## src/rtl/bus6502_timer_irq_if.sv

```systemverilog
// CPU-side bus bundle for the 6502 timer/interrupt responder.
interface bus6502_timer_irq_if;
    logic [15:0] address;
    logic        read_not_write;
    logic [7:0]  write_data;
    logic [7:0]  read_data;
    logic        selected;

    modport master (
        output address, read_not_write, write_data,
        input  read_data, selected
    );

    modport slave (
        input  address, read_not_write, write_data,
        output read_data, selected
    );
endinterface

```

## src/rtl/bus6502_timer_irq.sv

```systemverilog
// Memory-mapped interval timer with IRQ/NMI output on the cpu6502 bus (SRAM phase).
// Optional BUS6502_TIMER_IRQ_COUNT_LATCH_EN: COUNT_LO read snapshots COUNT_HI for coherent 16-bit reads.
module bus6502_timer_irq #(
    parameter logic [15:0] BASE_ADDRESS   = 16'hFE00,
    parameter logic [7:0]  RESET_PRESCALE = 8'h00
) (
    input  logic                      clk,
    input  logic                      clk__enable,
    input  logic                      reset,
    bus6502_timer_irq_if.slave        bus,
    output logic                      irq_n,
    output logic                      nmi_n
);

    // ctrl bits: 0 RUN, 1 IRQ_EN, 2 AUTO_RELOAD, 3 NMI_SEL
    logic [3:0]  ctrl_q,      ctrl_d;
    logic        expired_q,   expired_d;
    logic [15:0] reload_q,    reload_d;
    logic [15:0] count_q,     count_d;
    logic [7:0]  prescale_q,  prescale_d;
    logic [7:0]  scratch_q,   scratch_d;
    logic [7:0]  presc_q,     presc_d;
    logic [7:0]  read_data_q, read_data_d;
    logic        selected_q,  selected_d;
    logic        irq_n_q,     irq_n_d;
    logic        nmi_n_q,     nmi_n_d;
`ifdef BUS6502_TIMER_IRQ_COUNT_LATCH_EN
    logic [7:0]  snap_q,      snap_d;
`endif

    logic       hit, rd_hit, wr_hit, ctrl_wr, hi_wr, tick;
    logic [2:0] off;
    logic [7:0] rd_val;

    assign hit     = (bus.address[15:3] == BASE_ADDRESS[15:3]);
    assign off     = bus.address[2:0];
    assign rd_hit  = hit &  bus.read_not_write;
    assign wr_hit  = hit & ~bus.read_not_write;
    assign ctrl_wr = wr_hit && (off == 3'd0);
    assign hi_wr   = wr_hit && (off == 3'd3);
    assign tick    = ctrl_q[0] && (presc_q == 8'h00);

    always_comb begin
        rd_val = '0;
        case (off)
            3'd0: rd_val = {4'b0000, ctrl_q};
            3'd1: rd_val = {7'b0000000, expired_q};
            3'd2: rd_val = reload_q[7:0];
            3'd3: rd_val = reload_q[15:8];
            3'd4: rd_val = count_q[7:0];
`ifdef BUS6502_TIMER_IRQ_COUNT_LATCH_EN
            3'd5: rd_val = snap_q;
`else
            3'd5: rd_val = count_q[15:8];
`endif
            3'd6: rd_val = prescale_q;
            3'd7: rd_val = scratch_q;
            default: rd_val = '0;
        endcase
    end

    always_comb begin
        ctrl_d     = ctrl_q;
        expired_d  = expired_q;
        reload_d   = reload_q;
        count_d    = count_q;
        prescale_d = prescale_q;
        scratch_d  = scratch_q;
        presc_d    = presc_q;

        if (wr_hit) begin
            case (off)
                3'd0: ctrl_d = bus.write_data[3:0];
                3'd1: if (bus.write_data[0]) expired_d = 1'b0;
                3'd2: reload_d[7:0] = bus.write_data;
                3'd3: reload_d[15:8] = bus.write_data;
                3'd6: prescale_d = bus.write_data;
                3'd7: scratch_d = bus.write_data;
                default: ;
            endcase
        end

        if (!ctrl_q[0]) begin
            presc_d = prescale_d;
        end else if (presc_q == 8'h00) begin
            presc_d = prescale_q;
        end else begin
            presc_d = presc_q - 8'd1;
        end

        // Expiry is applied after the STATUS clear so a coincident set wins;
        // a CTRL write keeps its RUN value over the expiry stop.
        if (hi_wr) begin
            count_d = {bus.write_data, reload_q[7:0]};
        end else if (tick) begin
            if (count_q != 16'h0000) begin
                count_d = count_q - 16'd1;
            end else begin
                expired_d = 1'b1;
                if (ctrl_q[2]) begin
                    count_d = reload_q;
                end else if (!ctrl_wr) begin
                    ctrl_d[0] = 1'b0;
                end
            end
        end

        irq_n_d = !(expired_d & ctrl_d[1] & !ctrl_d[3]);
        nmi_n_d = !(expired_d & ctrl_d[1] &  ctrl_d[3]);
    end

    always_comb begin
        read_data_d = rd_hit ? rd_val : read_data_q;
        selected_d  = hit;
`ifdef BUS6502_TIMER_IRQ_COUNT_LATCH_EN
        snap_d = (rd_hit && (off == 3'd4)) ? count_q[15:8] : snap_q;
`endif
    end

    always_ff @(posedge clk) begin
        if (reset) begin
            ctrl_q      <= '0;
            expired_q   <= 1'b0;
            reload_q    <= '0;
            count_q     <= '0;
            prescale_q  <= RESET_PRESCALE;
            scratch_q   <= '0;
            presc_q     <= RESET_PRESCALE;
            read_data_q <= '0;
            selected_q  <= 1'b0;
            irq_n_q     <= 1'b1;
            nmi_n_q     <= 1'b1;
`ifdef BUS6502_TIMER_IRQ_COUNT_LATCH_EN
            snap_q      <= '0;
`endif
        end else if (clk__enable) begin
            ctrl_q      <= ctrl_d;
            expired_q   <= expired_d;
            reload_q    <= reload_d;
            count_q     <= count_d;
            prescale_q  <= prescale_d;
            scratch_q   <= scratch_d;
            presc_q     <= presc_d;
            read_data_q <= read_data_d;
            selected_q  <= selected_d;
            irq_n_q     <= irq_n_d;
            nmi_n_q     <= nmi_n_d;
`ifdef BUS6502_TIMER_IRQ_COUNT_LATCH_EN
            snap_q      <= snap_d;
`endif
        end
    end

    assign bus.read_data = read_data_q;
    assign bus.selected  = selected_q;
    assign irq_n         = irq_n_q;
    assign nmi_n         = nmi_n_q;

endmodule

```

## src/flat_wrapper.sv

```systemverilog
// flat-port wrapper written by rule: the top's interface ports become plain ports
module bus6502_timer_irq_flat 
#(
    parameter logic [15:0] BASE_ADDRESS   = 16'hFE00,
    parameter logic [7:0]  RESET_PRESCALE = 8'h00
)
  (clk, clk__enable, reset, irq_n, nmi_n, bus_address, bus_read_not_write, bus_write_data, bus_read_data, bus_selected);
  bus6502_timer_irq_if bus_i ();
  input  logic clk;
  input  logic clk__enable;
  input  logic reset;
  output logic irq_n;
  output logic nmi_n;
  input wire logic [$bits(bus_i.address)-1:0] bus_address;
  input wire logic [$bits(bus_i.read_not_write)-1:0] bus_read_not_write;
  input wire logic [$bits(bus_i.write_data)-1:0] bus_write_data;
  output wire logic [$bits(bus_i.read_data)-1:0] bus_read_data;
  output wire logic [$bits(bus_i.selected)-1:0] bus_selected;
  assign bus_i.address = bus_address;
  assign bus_i.read_not_write = bus_read_not_write;
  assign bus_i.write_data = bus_write_data;
  assign bus_read_data = bus_i.read_data;
  assign bus_selected = bus_i.selected;
  bus6502_timer_irq #(.BASE_ADDRESS(BASE_ADDRESS), .RESET_PRESCALE(RESET_PRESCALE)) u_core (.clk(clk), .clk__enable(clk__enable), .reset(reset), .bus(bus_i), .irq_n(irq_n), .nmi_n(nmi_n));
endmodule
```

## config.mk

```make
export PLATFORM = ihp-sg13g2
export DESIGN_NAME = bus6502_timer_irq_flat
export DESIGN_NICKNAME = d
export VERILOG_FILES = /design/src/rtl/bus6502_timer_irq_if.sv /design/src/rtl/bus6502_timer_irq.sv /design/src/flat_wrapper.sv
export SDC_FILE = /design/constraint.sdc
export NUM_CORES = 1
export LEC_CHECK = 0
export ABC_AREA = 1
export BUFFER_PORTS_ARGS = -buffer_cell sg13g2_buf_2
export CORE_MARGIN = 20
export CORE_UTILIZATION = 65
export DETAILED_ROUTE_END_ITERATION = 6
export PLACE_DENSITY = 0.89
export SETUP_SLACK_MARGIN = 0.15
export SKIP_LAST_GASP = 1
export SLEW_MARGIN = 40
export SYNTH_ARGS = -nofsm -noshare
export SYNTH_HDL_FRONTEND = slang
export SYNTH_SLANG_ARGS = --single-unit
```

## constraint.sdc

```tcl
create_clock -name clk -period 3.9 [get_ports clk]
set_clock_uncertainty 0.15 [all_clocks]
set_input_delay 0.195 -clock clk [delete_from_list [all_inputs] [get_ports clk]]
set_output_delay 0.195 -clock clk [all_outputs]
set_load 0.01 [all_outputs]
```

==> metrics.md, run 1 <==
| Metric | Value |
|---|---|
| CTS tree | done |
| Final Hold Fails | 0 |
| DRT antenna net count | 0 |
| Setup crit end | u_core.count_q[14] |
| N_diodes | 0 |
| Unrepaired setup endpoints after global routing | no |
| Synth top area share | 0.454 |
| Hold slack | 0.0365 ns |
| Fillers | 479 |
| R2R Setup Slk | 1.29 ns |
| GR Util Metal2 | 0.299 |
| CTS Buffer Depth | 2 |
| Required time worst endpoint | 3.96 ns |
| Leak | 203 nW |
| CP startpoint | u_core.count_q[1] |
| First drt pass iteration count | 4 |
| Syn Inst Count | 564 |
| Yosys cell types | 30 |
| Min cycle time layout | 2.61 ns |
| Share of cells above drive strength 1 | 0.110 |
| H-tree lvl count | 4 |
| Failing checks | fanout limit |
| Flops & latches, synth | 72 |
| Number of buffers added on ports | 38 |
| Post-DP HPWL | 13100 um |
| Fin. max-slew vios | 0 |
| Synthesized area per cell | 13.8 sq um |
| Vias in the first global route | 4191 |
| Max-fanout violation count | 1 |
| Routed wire per std cell | 24.0 um |
| CP arrival | 2.67 ns |
| Synthesized cell area | 7760 sq um |
| Clock slew at reported path FFs | 0.03 ns |
| Max Fclk | 382 MHz |
| Critical path class | register to register |
| CP endpoint kind | register |
| Global route total overflow | 0 |
| Launching point of the worst reg2reg path | u_core.count_q[1] |
| Initial antenna violation count | 0 |
| Crit-path slowest cell | nand4_1 |
| Hold Path Stages | 5 |
| Most frequent CP cell | nor3_2 |
| Area delta synth->final | 18.1% |
| CP Cell Sequence | nor2_2 -> nand4_1 -> nor3_2 -> nand3_1 -> nor3_2 -> nand3_1 -> nor3_2 -> nand2b_2 -> a21oi_2 -> buf_1 -> nand2_1 -> a21oi_2 |
| Clock Sinks | 72 |
| Chip Width | 149 um |
| Max stage delay on crit path | 0.26 ns |
| Clock root buffer master | buf_4 |
| Final GP Congestion | 0.479 |
| Max Cap Violations | 0 |
| Metal4 usage | 0.0166 |
| Synth area leader | dfrbpq_1 |
| Vias | 4422 |
| Most area-consuming cells after synthesis | dfrbpq_1 45%, nand2_1 8.8%, o21ai_1 8.3%, a21oi_1 8.1%, nor2_1 5.9% |
| Worst Setup Start Kind | register |
| Die height | 149 um |
| GR peak layer | Metal2 |
| Slew margin rel. | 0.719 |
| Nets@finish | 734 |
| Post-route setup TNS | 0 ns |
| Gr usage total | 0.110 |
| Row count | 28 |
| Metal3 Usage GRT | 0.145 |
| Primary FF master, synth | dfrbpq_1 |
| Final period utilization | 0.670 |
| First-pass GRT wire length | 27200 um |
| IO Count | 39 |
| Synth top cells by count | 94 x nand2_1, 72 x dfrbpq_1, 71 x o21ai_1, 69 x a21oi_1, 63 x nor2_1 |
| Max FO, Critical Path | 8 |
| Synth warnings | 1 |
| Status | finished with violations |
| Initial DRC Count | 448 |
| PwrDens | 175 nW/um^2 |
| Via/cell ratio | 6.21 |
| Largest net degree at the start of global routing | 17 |
| Post-route DRC | 0 |
| Reg-to-reg endpoint | u_core.count_q[14] |
| Clk Latency, worst-skew pair | 0.33 ns |
| Peak VDD IR | 1.73 mV |
| Class of the worst hold path | input port to register |
| Die ar. | 22300 sq um |
| TritonCTS buffer count | 17 |
| Slew @ Worst Pin | 0.705 ns |
| Reg2Reg Depth | 12 |
| Tap cells | 0 |
| Sequential fraction of the synthesis area | 0.454 |
| Setup violators final | 0 |
| Most frequent cell after synthesis | nand2_1 |
| Area of the core | 11500 sq um |
| Starting Density | 0.673 |
| WL final | 17100 um |
==> placed cells by master, fill, tap and decap left out, types with 6 or more instances in the layout <==
cell type	n
a21oi_1	69
a221oi_1	8
a22oi_1	19
buf_1	34
buf_2	38
buf_8	16
dfrbpq_1	72
dlygate4sd3_1	9
inv_1	64
nand2_1	94
nand2b_1	7
nand3_1	21
nor2_1	63
nor2_2	6
nor3_1	12
nor3_2	9
o21ai_1	71
tiehi	72
xnor2_1	6
==> what timing repair did <==
item | CTS | global route
endpoints found under the hold margin | 30 | 0
setup buffers | 0 | 0
hold buffers | 9 | 0
resized for setup | 0 | 0
==> cells by family (layout without fill, tap and decap cells) <==
| kind of cell | after synthesis | in the layout | share of synthesized area |
|---|---|---|---|
| XOR/XNOR | 7 | 7 | 0.0131 |
| other | 1 | 72 | 0.000935 |
| flip-flops | 72 | 72 | 0.454 |
| AND/OR/NAND/NOR | 228 | 228 | 0.245 |
| buffers and inverters | 87 | 164 | 0.0781 |
| AO/OA/AOI/OAI | 169 | 169 | 0.209 |
==> cell type report <==
class                           instances  area [sq um]  area share
Clock buffer                           17           392      0.0427
Tie cell                               72           523      0.0570
Multi-Input combinational cell        404          3620       0.395
Timing Repair Buffer                   81           738      0.0805
Sequential cell                        72          3530       0.385
Clock inverter                          8          43.5     0.00475
Inverter                               58           323      0.0352
==> stage by stage <==
stage          area, sq um  worst slack [ns]  instances   util  total power (W)
4_1_cts               9170              1.33        712  0.795          0.00161
6_report              9170              1.29        712  0.795          0.00161
3_3_place_gp          8590              1.62        678  0.744          0.00109
3_5_place_dp          8590              1.35        678  0.744          0.00109
2_1_floorplan         8280              1.91        635      -          0.00106
5_1_grt               9170              1.10        712  0.795          0.00165
==> metal layers <==
layer   share of wire  up-vias  wire (um)
Metal2           0.51     1950       8760
Metal5         0.0016        -         27
Metal1              -     2167          -
Metal4           0.11        6       1860
Metal3           0.38      299       6470
==> critical path: cells and delay by family (launching register included) <==
kind | cells | cell delay, ns
AND/OR/NAND/NOR | 9 | 1.63
AO/OA/AOI/OAI | 2 | 0.24
buffers and inverters | 1 | 0.24
flip-flops | 1 | 0.21
==> state kept, by name, summed over array words and instances, names as in the netlist, 4 cells and up <==
signal,count
u_core.bus.read_data,8
u_core.prescale_q,8
u_core.presc_q,8
u_core.reload_q,16
u_core.count_q,16
u_core.scratch_q,8
u_core.ctrl_q,4
==> worst min-delay path by stage <==
| stage | start | slack (ns) | endpoint |
|---|---|---|---|
| 6_report | bus_address[10] | 0.04 | u_core.bus.selected |
| 5_1_grt | bus_address[10] | 0.04 | u_core.bus.selected |
| 4_1_cts | clk__enable | 0.02 | u_core.expired_q |
| 3_5_place_dp | u_core.reload_q[11] | 0.15 | u_core.reload_q[11] |
| 3_3_place_gp | u_core.reload_q[11] | 0.14 | u_core.reload_q[11] |
| 2_1_floorplan | u_core.reload_q[8] | 0.13 | u_core.reload_q[8] |
==> power breakdown <==
part / internal [W] / switching [W] / total [W]
Sequential: 0.00101 / 0.00000454 / 0.00101
Combinational: 0.0000250 / 0.0000537 / 0.0000788
Clock: 0.000315 / 0.000204 / 0.000519
(Power assumes the default switching activity.)
==> inputs of run 2 (changes only) <==
- CORE_UTILIZATION: 65 -> 54
- PLACE_DENSITY: 0.89 -> 0.79
- clock period: 3.9 -> 2.27 ns (I/O delays scaled with it)
==> run 2 against run 1 <==
Net effect: final cell count is 4.5% higher; register-to-register slack lost 1.1 ns; global-route usage decreased by 1.5 points; sequential power rose by 72%; die area rose by 15%; clock-buffer cell count stayed put; highest routed layer unchanged; the flow still finishes with violations (fanout limit); worst setup slack worse by 1.1 ns; total power up 74%; core utilization decreased by 11 points; largest power group unchanged.
==> metrics.md, run 2 (synthesis results as in run 1) <==
| Metric | Value |
|---|---|
| Final period utilization | 0.918 |
| Tap cells | 0 |
| Routed wire per std cell | 24.3 um |
| CP endpoint kind | register |
| Share of cells above drive strength 1 | 0.142 |
| Vias | 4568 |
| R2R Setup Slk | 0.19 ns |
| Final GP Congestion | 0.485 |
| Clk Latency, worst-skew pair | 0.34 ns |
| N_diodes | 0 |
| Worst Setup Start Kind | register |
| Clock root buffer master | buf_4 |
| Chip Width | 160 um |
| WL final | 18100 um |
| Initial antenna violation count | 0 |
| Hold Path End | u_core.bus.read_data[5] |
| Metal3 wire length | 6910 um |
| Clock share of power | 0.326 |
| Via/cell ratio | 6.14 |
| Routed Metal2 length | 9600 um |
| H-tree lvl count | 4 |
| Hold Path Stages | 6 |
| Max-fanout violation count | 1 |
| Leak | 320 nW |
| Class of the worst hold path | input port to register |
| Unrepaired setup endpoints after global routing | yes |
| Setup violators final | 0 |
| Nets@finish | 766 |
| Global route total overflow | 0 |
| FF/Latch Area | 3530 sq um |
| TritonCTS buffer count | 17 |
| Launching point of the worst reg2reg path | u_core.count_q[1] |
| Clock slew at reported path FFs | 0.04 ns |
| Post-DP HPWL | 13800 um |
| Largest regs | u_core.count_q (16), u_core.reload_q (16) |
| Failing checks | fanout limit |
| Max FO, Critical Path | 8 |
| Row count | 31 |
| Vias in the first global route | 4310 |
| Max stage delay on crit path | 0.20 ns |
| Post-route DRC | 0 |
| Fin. max-slew vios | 0 |
| Fin util | 0.682 |
| Die ar. | 25600 sq um |
| Multi-input gate area | 3680 sq um |
| CP Buf/Inv Count | 1 |
| Number of buffers added on ports | 38 |
| CP Cell Sequence | nor2_2 -> nand4_1 -> nor3_2 -> nand3_1 -> nor3_2 -> nand3_1 -> nor3_2 -> nand2b_2 -> a21oi_2 -> buf_4 -> nand2b_1 -> nand2_1 -> nor2_1 |
| Crit-path slowest cell | dfrbpq_2 |
| Worst min-delay path startpoint | bus_address[4] |
| CTS tree | done |
| Slew @ Worst Pin | 0.633 ns |
| CTS Buffer Depth | 2 |
| First-pass GRT wire length | 28100 um |
| Required time worst endpoint | 2.34 ns |
| Largest net degree at the start of global routing | 17 |
| Area of the core | 14000 sq um |
| Clock Sinks | 72 |
| Peak VDD IR | 7.60 mV |
| Critical path class | register to register |
| Initial DRC Count | 391 |
| IO Count | 39 |
| DRT antenna net count | 0 |
| Gr usage total | 0.0951 |
| First drt pass iteration count | 4 |
| Crit path max-delay family | simple AND/OR/NAND/NOR gates |
| Max Fclk | 480 MHz |
| Commonest cells after routing, fill and taps aside | 87 x nand2_1, 72 x tiehi, 71 x o21ai_1 |
| Fillers | 730 |
| Final setup margin | 0.186 ns |
| CP startpoint | u_core.count_q[1] |
| Die height | 160 um |
| CP arrival | 2.16 ns |
| Pre-CTS WS | 0.0946 ns |
| Most frequent CP cell | nor3_2 |
| Starting Density | 0.554 |
| Final Hold Fails | 0 |
| Switching share of power | 0.170 |
| Internal power | 0.00232 W |
| Post-route setup TNS | 0 ns |
| Reg-to-reg endpoint | u_core.count_q[10] |
| Gate power share | 0.052 |
| Status | finished with violations |
| Routed length on Metal4 | 1530 um |
| Psw | 0.000475 W |
| Max Cap Violations | 0 |
| Reg2Reg Depth | 13 |
| Min cycle time layout | 2.08 ns |
| Commonest non-fill, non-tap cell in the layout | nand2_1 |
| Sequential power share | 0.622 |
| PwrDens | 292 nW/um^2 |
| Slew margin rel. | 0.748 |
| Area delta synth->final | 23.1% |
-- run 2: cell count changes in the layout (fill, tap and decap cells not counted), sizes merged --
| cell | delta |
|---|---|
| buf | +27 |
| dlygate4sd3 | +5 |
-- run 2: layout make-up --
| cell class | count | area share |
|---|---|---|
| Sequential cell | 72 | 0.370 |
| Inverter | 58 | 0.0342 |
| Clock buffer | 17 | 0.0410 |
| Tie cell | 72 | 0.0547 |
| Clock inverter | 8 | 0.00456 |
| Timing Repair Buffer | 113 | 0.111 |
| Multi-Input combinational cell | 404 | 0.385 |
-- run 2: metrics by stage --
stage,hold WS [ns],area [sq um],instances,total power [W]
6_report,0.0944,9560,744,0.00279
3_3_place_gp,0.144,8640,685,0.00187
4_1_cts,0.0775,9310,724,0.00280
3_5_place_dp,0.148,8640,685,0.00188
5_1_grt,0.110,9560,744,0.00287
2_1_floorplan,0.0754,8280,635,0.00183
-- run 2: power by group through the flow --
stage,Clock (W),Combinational [W],Sequential [W]
floorplan,0,0.0000770,0.00175
global placement,0,0.000118,0.00175
detailed placement,0,0.000123,0.00175
CTS,0.000924,0.000137,0.00173
global route,0.000978,0.000161,0.00174
finish,0.000911,0.000145,0.00174
-- run 2: repair_timing --
| item | in CTS | in global routing |
|---|---|---|
| hold endpoints to repair | 49 | 0 |
| hold buffers | 14 | 0 |
| setup buffers | 0 | 20 |
| gates resized for setup | 2 | 29 |
| pin swaps | 0 | 10 |
| endpoints found under the setup margin | 13 | 20 |
-- run 2: how the worst max path moves through the flow --
| stage | endpoint | cells past startpoint |
|---|---|---|
| 6_report | u_core.count_q[10] | 13 |
| 5_1_grt | u_core.nmi_n | 13 |
| 4_1_cts | u_core.count_q[0] | 16 |
| 3_5_place_dp | u_core.count_q[0] | 16 |
| 3_3_place_gp | u_core.count_q[7] | 16 |
| 2_1_floorplan | u_core.count_q[14] | 12 |
-- run 2: worst register-to-register path, stage by stage (launching register included) --
cell,delay (ns)
dfrbpq_2,0.20
nor2_2,0.08
nand4_1,0.18
nor3_2,0.16
nand3_1,0.14
nor3_2,0.13
nand3_1,0.20
nor3_2,0.20
nand2b_2,0.09
a21oi_2,0.15
buf_4,0.16
nand2b_1,0.06
nand2_1,0.05
nor2_1,0.04
-- run 2: layer usage --
metal	GRT usage	up-vias	part of all wire
Metal1	-	2239	-
Metal2	0.262	2050	0.53
Metal3	0.131	275	0.38
Metal4	0.00372	4	0.085
Metal5	0	-	0.0020
==> inputs of run 3 (changes only) <==
- ABC_AREA: 1 -> default
- CORE_UTILIZATION: 54 -> 55
- PLACE_DENSITY: 0.79 -> 0.8
==> run 3 against run 2 <==
Net effect: the flow still finishes with violations (fanout limit); non-clock buffer count shrank 16; core utilization shrank 0.63 points; worst hold slack lost 0.020 ns; clock power shrank 2%; design area grew 1.9%; critical path depth shrank 6; final cell count shrank 8.2%; fmax grew 11%; routed wire length grew 4.4%; critical path type unchanged; critical endpoint unchanged.
==> metrics.md, run 3 <==
| Metric | Value |
|---|---|
| Max-fanout violation count | 1 |
| CP Cell Sequence | nor4_1 -> and3_1 -> o21ai_1 -> a21oi_1 -> buf_1 -> nand2_1 -> a221oi_1 |
| Slew @ Worst Pin | 0.395 ns |
| Switching share of power | 0.163 |
| Initial antenna violation count | 0 |
| N_diodes | 0 |
| Tap cells | 0 |
| Final std cells w/o fill | 683 |
| CTS tree | done |
| Row count | 31 |
| CP arrival | 1.92 ns |
| Share of cells above drive strength 1 | 0.104 |
| Synthesized cell area | 8340 sq um |
| Synth warnings | 1 |
| Crit path max-delay family | simple AND/OR/NAND/NOR gates |
| Primary FF master, synth | dfrbpq_1 |
| Via/cell ratio | 6.54 |
| Global route total overflow | 0 |
| Largest net degree at the start of global routing | 17 |
| Final GP Congestion | 0.521 |
| First drt pass iteration count | 5 |
| Clock Sinks | 72 |
| Leak | 348 nW |
| Vias in the first global route | 4325 |
| Starting Density | 0.579 |
| Die ar. | 26600 sq um |
| Syn Inst Count | 537 |
| CTS Buffer Depth | 2 |
| WL final | 18900 um |
| Max Cap Violations | 0 |
| Metal3 wire length | 8850 um |
| Commonest cells after routing, fill and taps aside | 72 x dfrbpq_1, 72 x tiehi, 59 x a21oi_1 |
| Routed wire per std cell | 27.6 um |
| Yosys cell types | 38 |
| Routed Metal2 length | 8640 um |
| Top layer in use | Metal5 |
| Largest regs | u_core.count_q (16), u_core.reload_q (16) |
| Unrepaired setup endpoints after global routing | no |
| Max stage delay on crit path | 0.32 ns |
| Max FO, Critical Path | 7 |
| Min cycle time layout | 1.88 ns |
| H-tree lvl count | 4 |
| Crit-path slowest cell | nor4_1 |
| Post-route setup TNS | 0 ns |
| Failing checks | fanout limit |
| DRT antenna net count | 0 |
| Gate power share | 0.051 |
| Number of buffers added on ports | 38 |
| Required time worst endpoint | 2.31 ns |
| Clock root buffer master | buf_4 |
| Worst Setup Start Kind | register |
| Flops & latches, synth | 72 |
| CP endpoint kind | register |
| Max Fclk | 533 MHz |
| Synthesized area per cell | 15.5 sq um |
| Chip Width | 163 um |
| Area of the core | 14400 sq um |
| Vias | 4469 |
| Post-route DRC | 0 |
| CP Buf/Inv Count | 1 |
| Critical path class | register to register |
| Clk Latency, worst-skew pair | 0.33 ns |
| Final period utilization | 0.826 |
| Synth top area share | 0.423 |
| Fin. max-slew vios | 0 |
| IO Count | 39 |
| Setup violators final | 0 |
| Class of the worst hold path | input port to register |
| Peak VDD IR | 5.68 mV |
| Synth top cells by count | 72 x dfrbpq_1, 59 x a21oi_1, 58 x nand2_1, 47 x mux2_1, 46 x o21ai_1 |
| Most area-consuming cells after synthesis | dfrbpq_1 42%, mux2_1 10%, a21oi_1 6.4%, nand2_1 5.1%, o21ai_1 5.0% |
| Slew margin rel. | 0.842 |
| Die height | 163 um |
| TritonCTS buffer count | 17 |
| PwrDens | 283 nW/um^2 |
| Sequential power share | 0.623 |
| Nets@finish | 705 |
| Area delta synth->final | 16.8% |
| Final Hold Fails | 0 |
| Internal power | 0.00230 W |
| Synth area leader | dfrbpq_1 |
| Clock slew at reported path FFs | 0.03 ns |
| First-pass GRT wire length | 29300 um |
| Initial DRC Count | 275 |
| Status | finished with violations |
| Gr usage total | 0.0976 |
| Clock share of power | 0.325 |
| Placed cell count | 641 |
| Psw | 0.000450 W |
| Most frequent cell after synthesis | dfrbpq_1 |
| Hold slack | 0.0748 ns |
| Routed length on Metal4 | 1350 um |
| Post-DP HPWL | 14500 um |
| Sequential fraction of the synthesis area | 0.423 |
run 3: final timing paths:
path | startpoint | end | slack, ns | cells past startpoint
max reg2reg | u_core.presc_q[0] | u_core.count_q[10] | 0.39 | 7
min reg2reg | u_core.bus.read_data[0] | u_core.bus.read_data[0] | 0.15 | 2
max | u_core.presc_q[0] | u_core.count_q[10] | 0.39 | 7
min | bus_address[2] | u_core.bus.read_data[2] | 0.07 | 5
run 3: final cells by class:
type	instances	area [sq um]
inverters	18	98.0
clock buffers	17	392
flip-flops and latches	72	3530
repair buffers	97	900
fillers	688	4660
tie cells	72	523
multi-input cells	399	4250
clock inverters	8	43.5
run 3: per-layer routing:
layer | vias up | global-route usage
Metal5 | - | 0
Metal1 | 2154 | -
Metal2 | 2040 | 0.234
Metal4 | 8 | 0.00121
Metal3 | 267 | 0.163
run 3: power by group through the flow:
stage / Clock, W / Combinational [W] / Sequential, W
2_1_floorplan: 0 / 0.0000759 / 0.00173
5_1_grt: 0.000952 / 0.000153 / 0.00172
4_1_cts: 0.000911 / 0.000135 / 0.00172
3_3_place_gp: 0 / 0.000120 / 0.00173
3_5_place_dp: 0 / 0.000123 / 0.00173
6_report: 0.000896 / 0.000141 / 0.00172
run 3: kinds of logic (layout without fill, tap and decap cells):
kind of cell           after synthesis  count (layout)  synth area share
AND/OR/NAND/NOR                    206             206             0.221
AO/OA/AOI/OAI                      139             139             0.168
flip-flops                          72              72             0.423
buffers and inverters               65             140            0.0670
multiplexers                        49              49             0.111
XOR/XNOR                             5               5           0.00871
other                                1              72          0.000871
run 3: per-stage QoR:
stage / setup slack [ns] / power, W / instance area (sq um) / utilization
6_report: 0.394 / 0.00275 / 9740 / 0.676
5_1_grt: 0.154 / 0.00282 / 9740 / 0.676
3_3_place_gp: 0.291 / 0.00185 / 9040 / 0.628
2_1_floorplan: 0.618 / 0.00181 / 8850 / -
3_5_place_dp: 0.283 / 0.00186 / 9040 / 0.628
4_1_cts: 0.258 / 0.00276 / 9700 / 0.674
run 3: worst register-to-register path: stages (launching register included):
cell      delay (ns)
dfrbpq_1        0.24
nor4_1          0.32
and3_1          0.24
o21ai_1         0.13
a21oi_1         0.24
buf_1           0.21
nand2_1         0.08
a221oi_1        0.12
run 3: what timing repair did:
| action | CTS | global route |
|---|---|---|
| hold buffers | 14 | 0 |
| endpoints found under the hold margin | 47 | 0 |
| setup endpoints to repair | 0 | 12 |
| resized for setup | 0 | 1 |
| setup buffers | 0 | 3 |
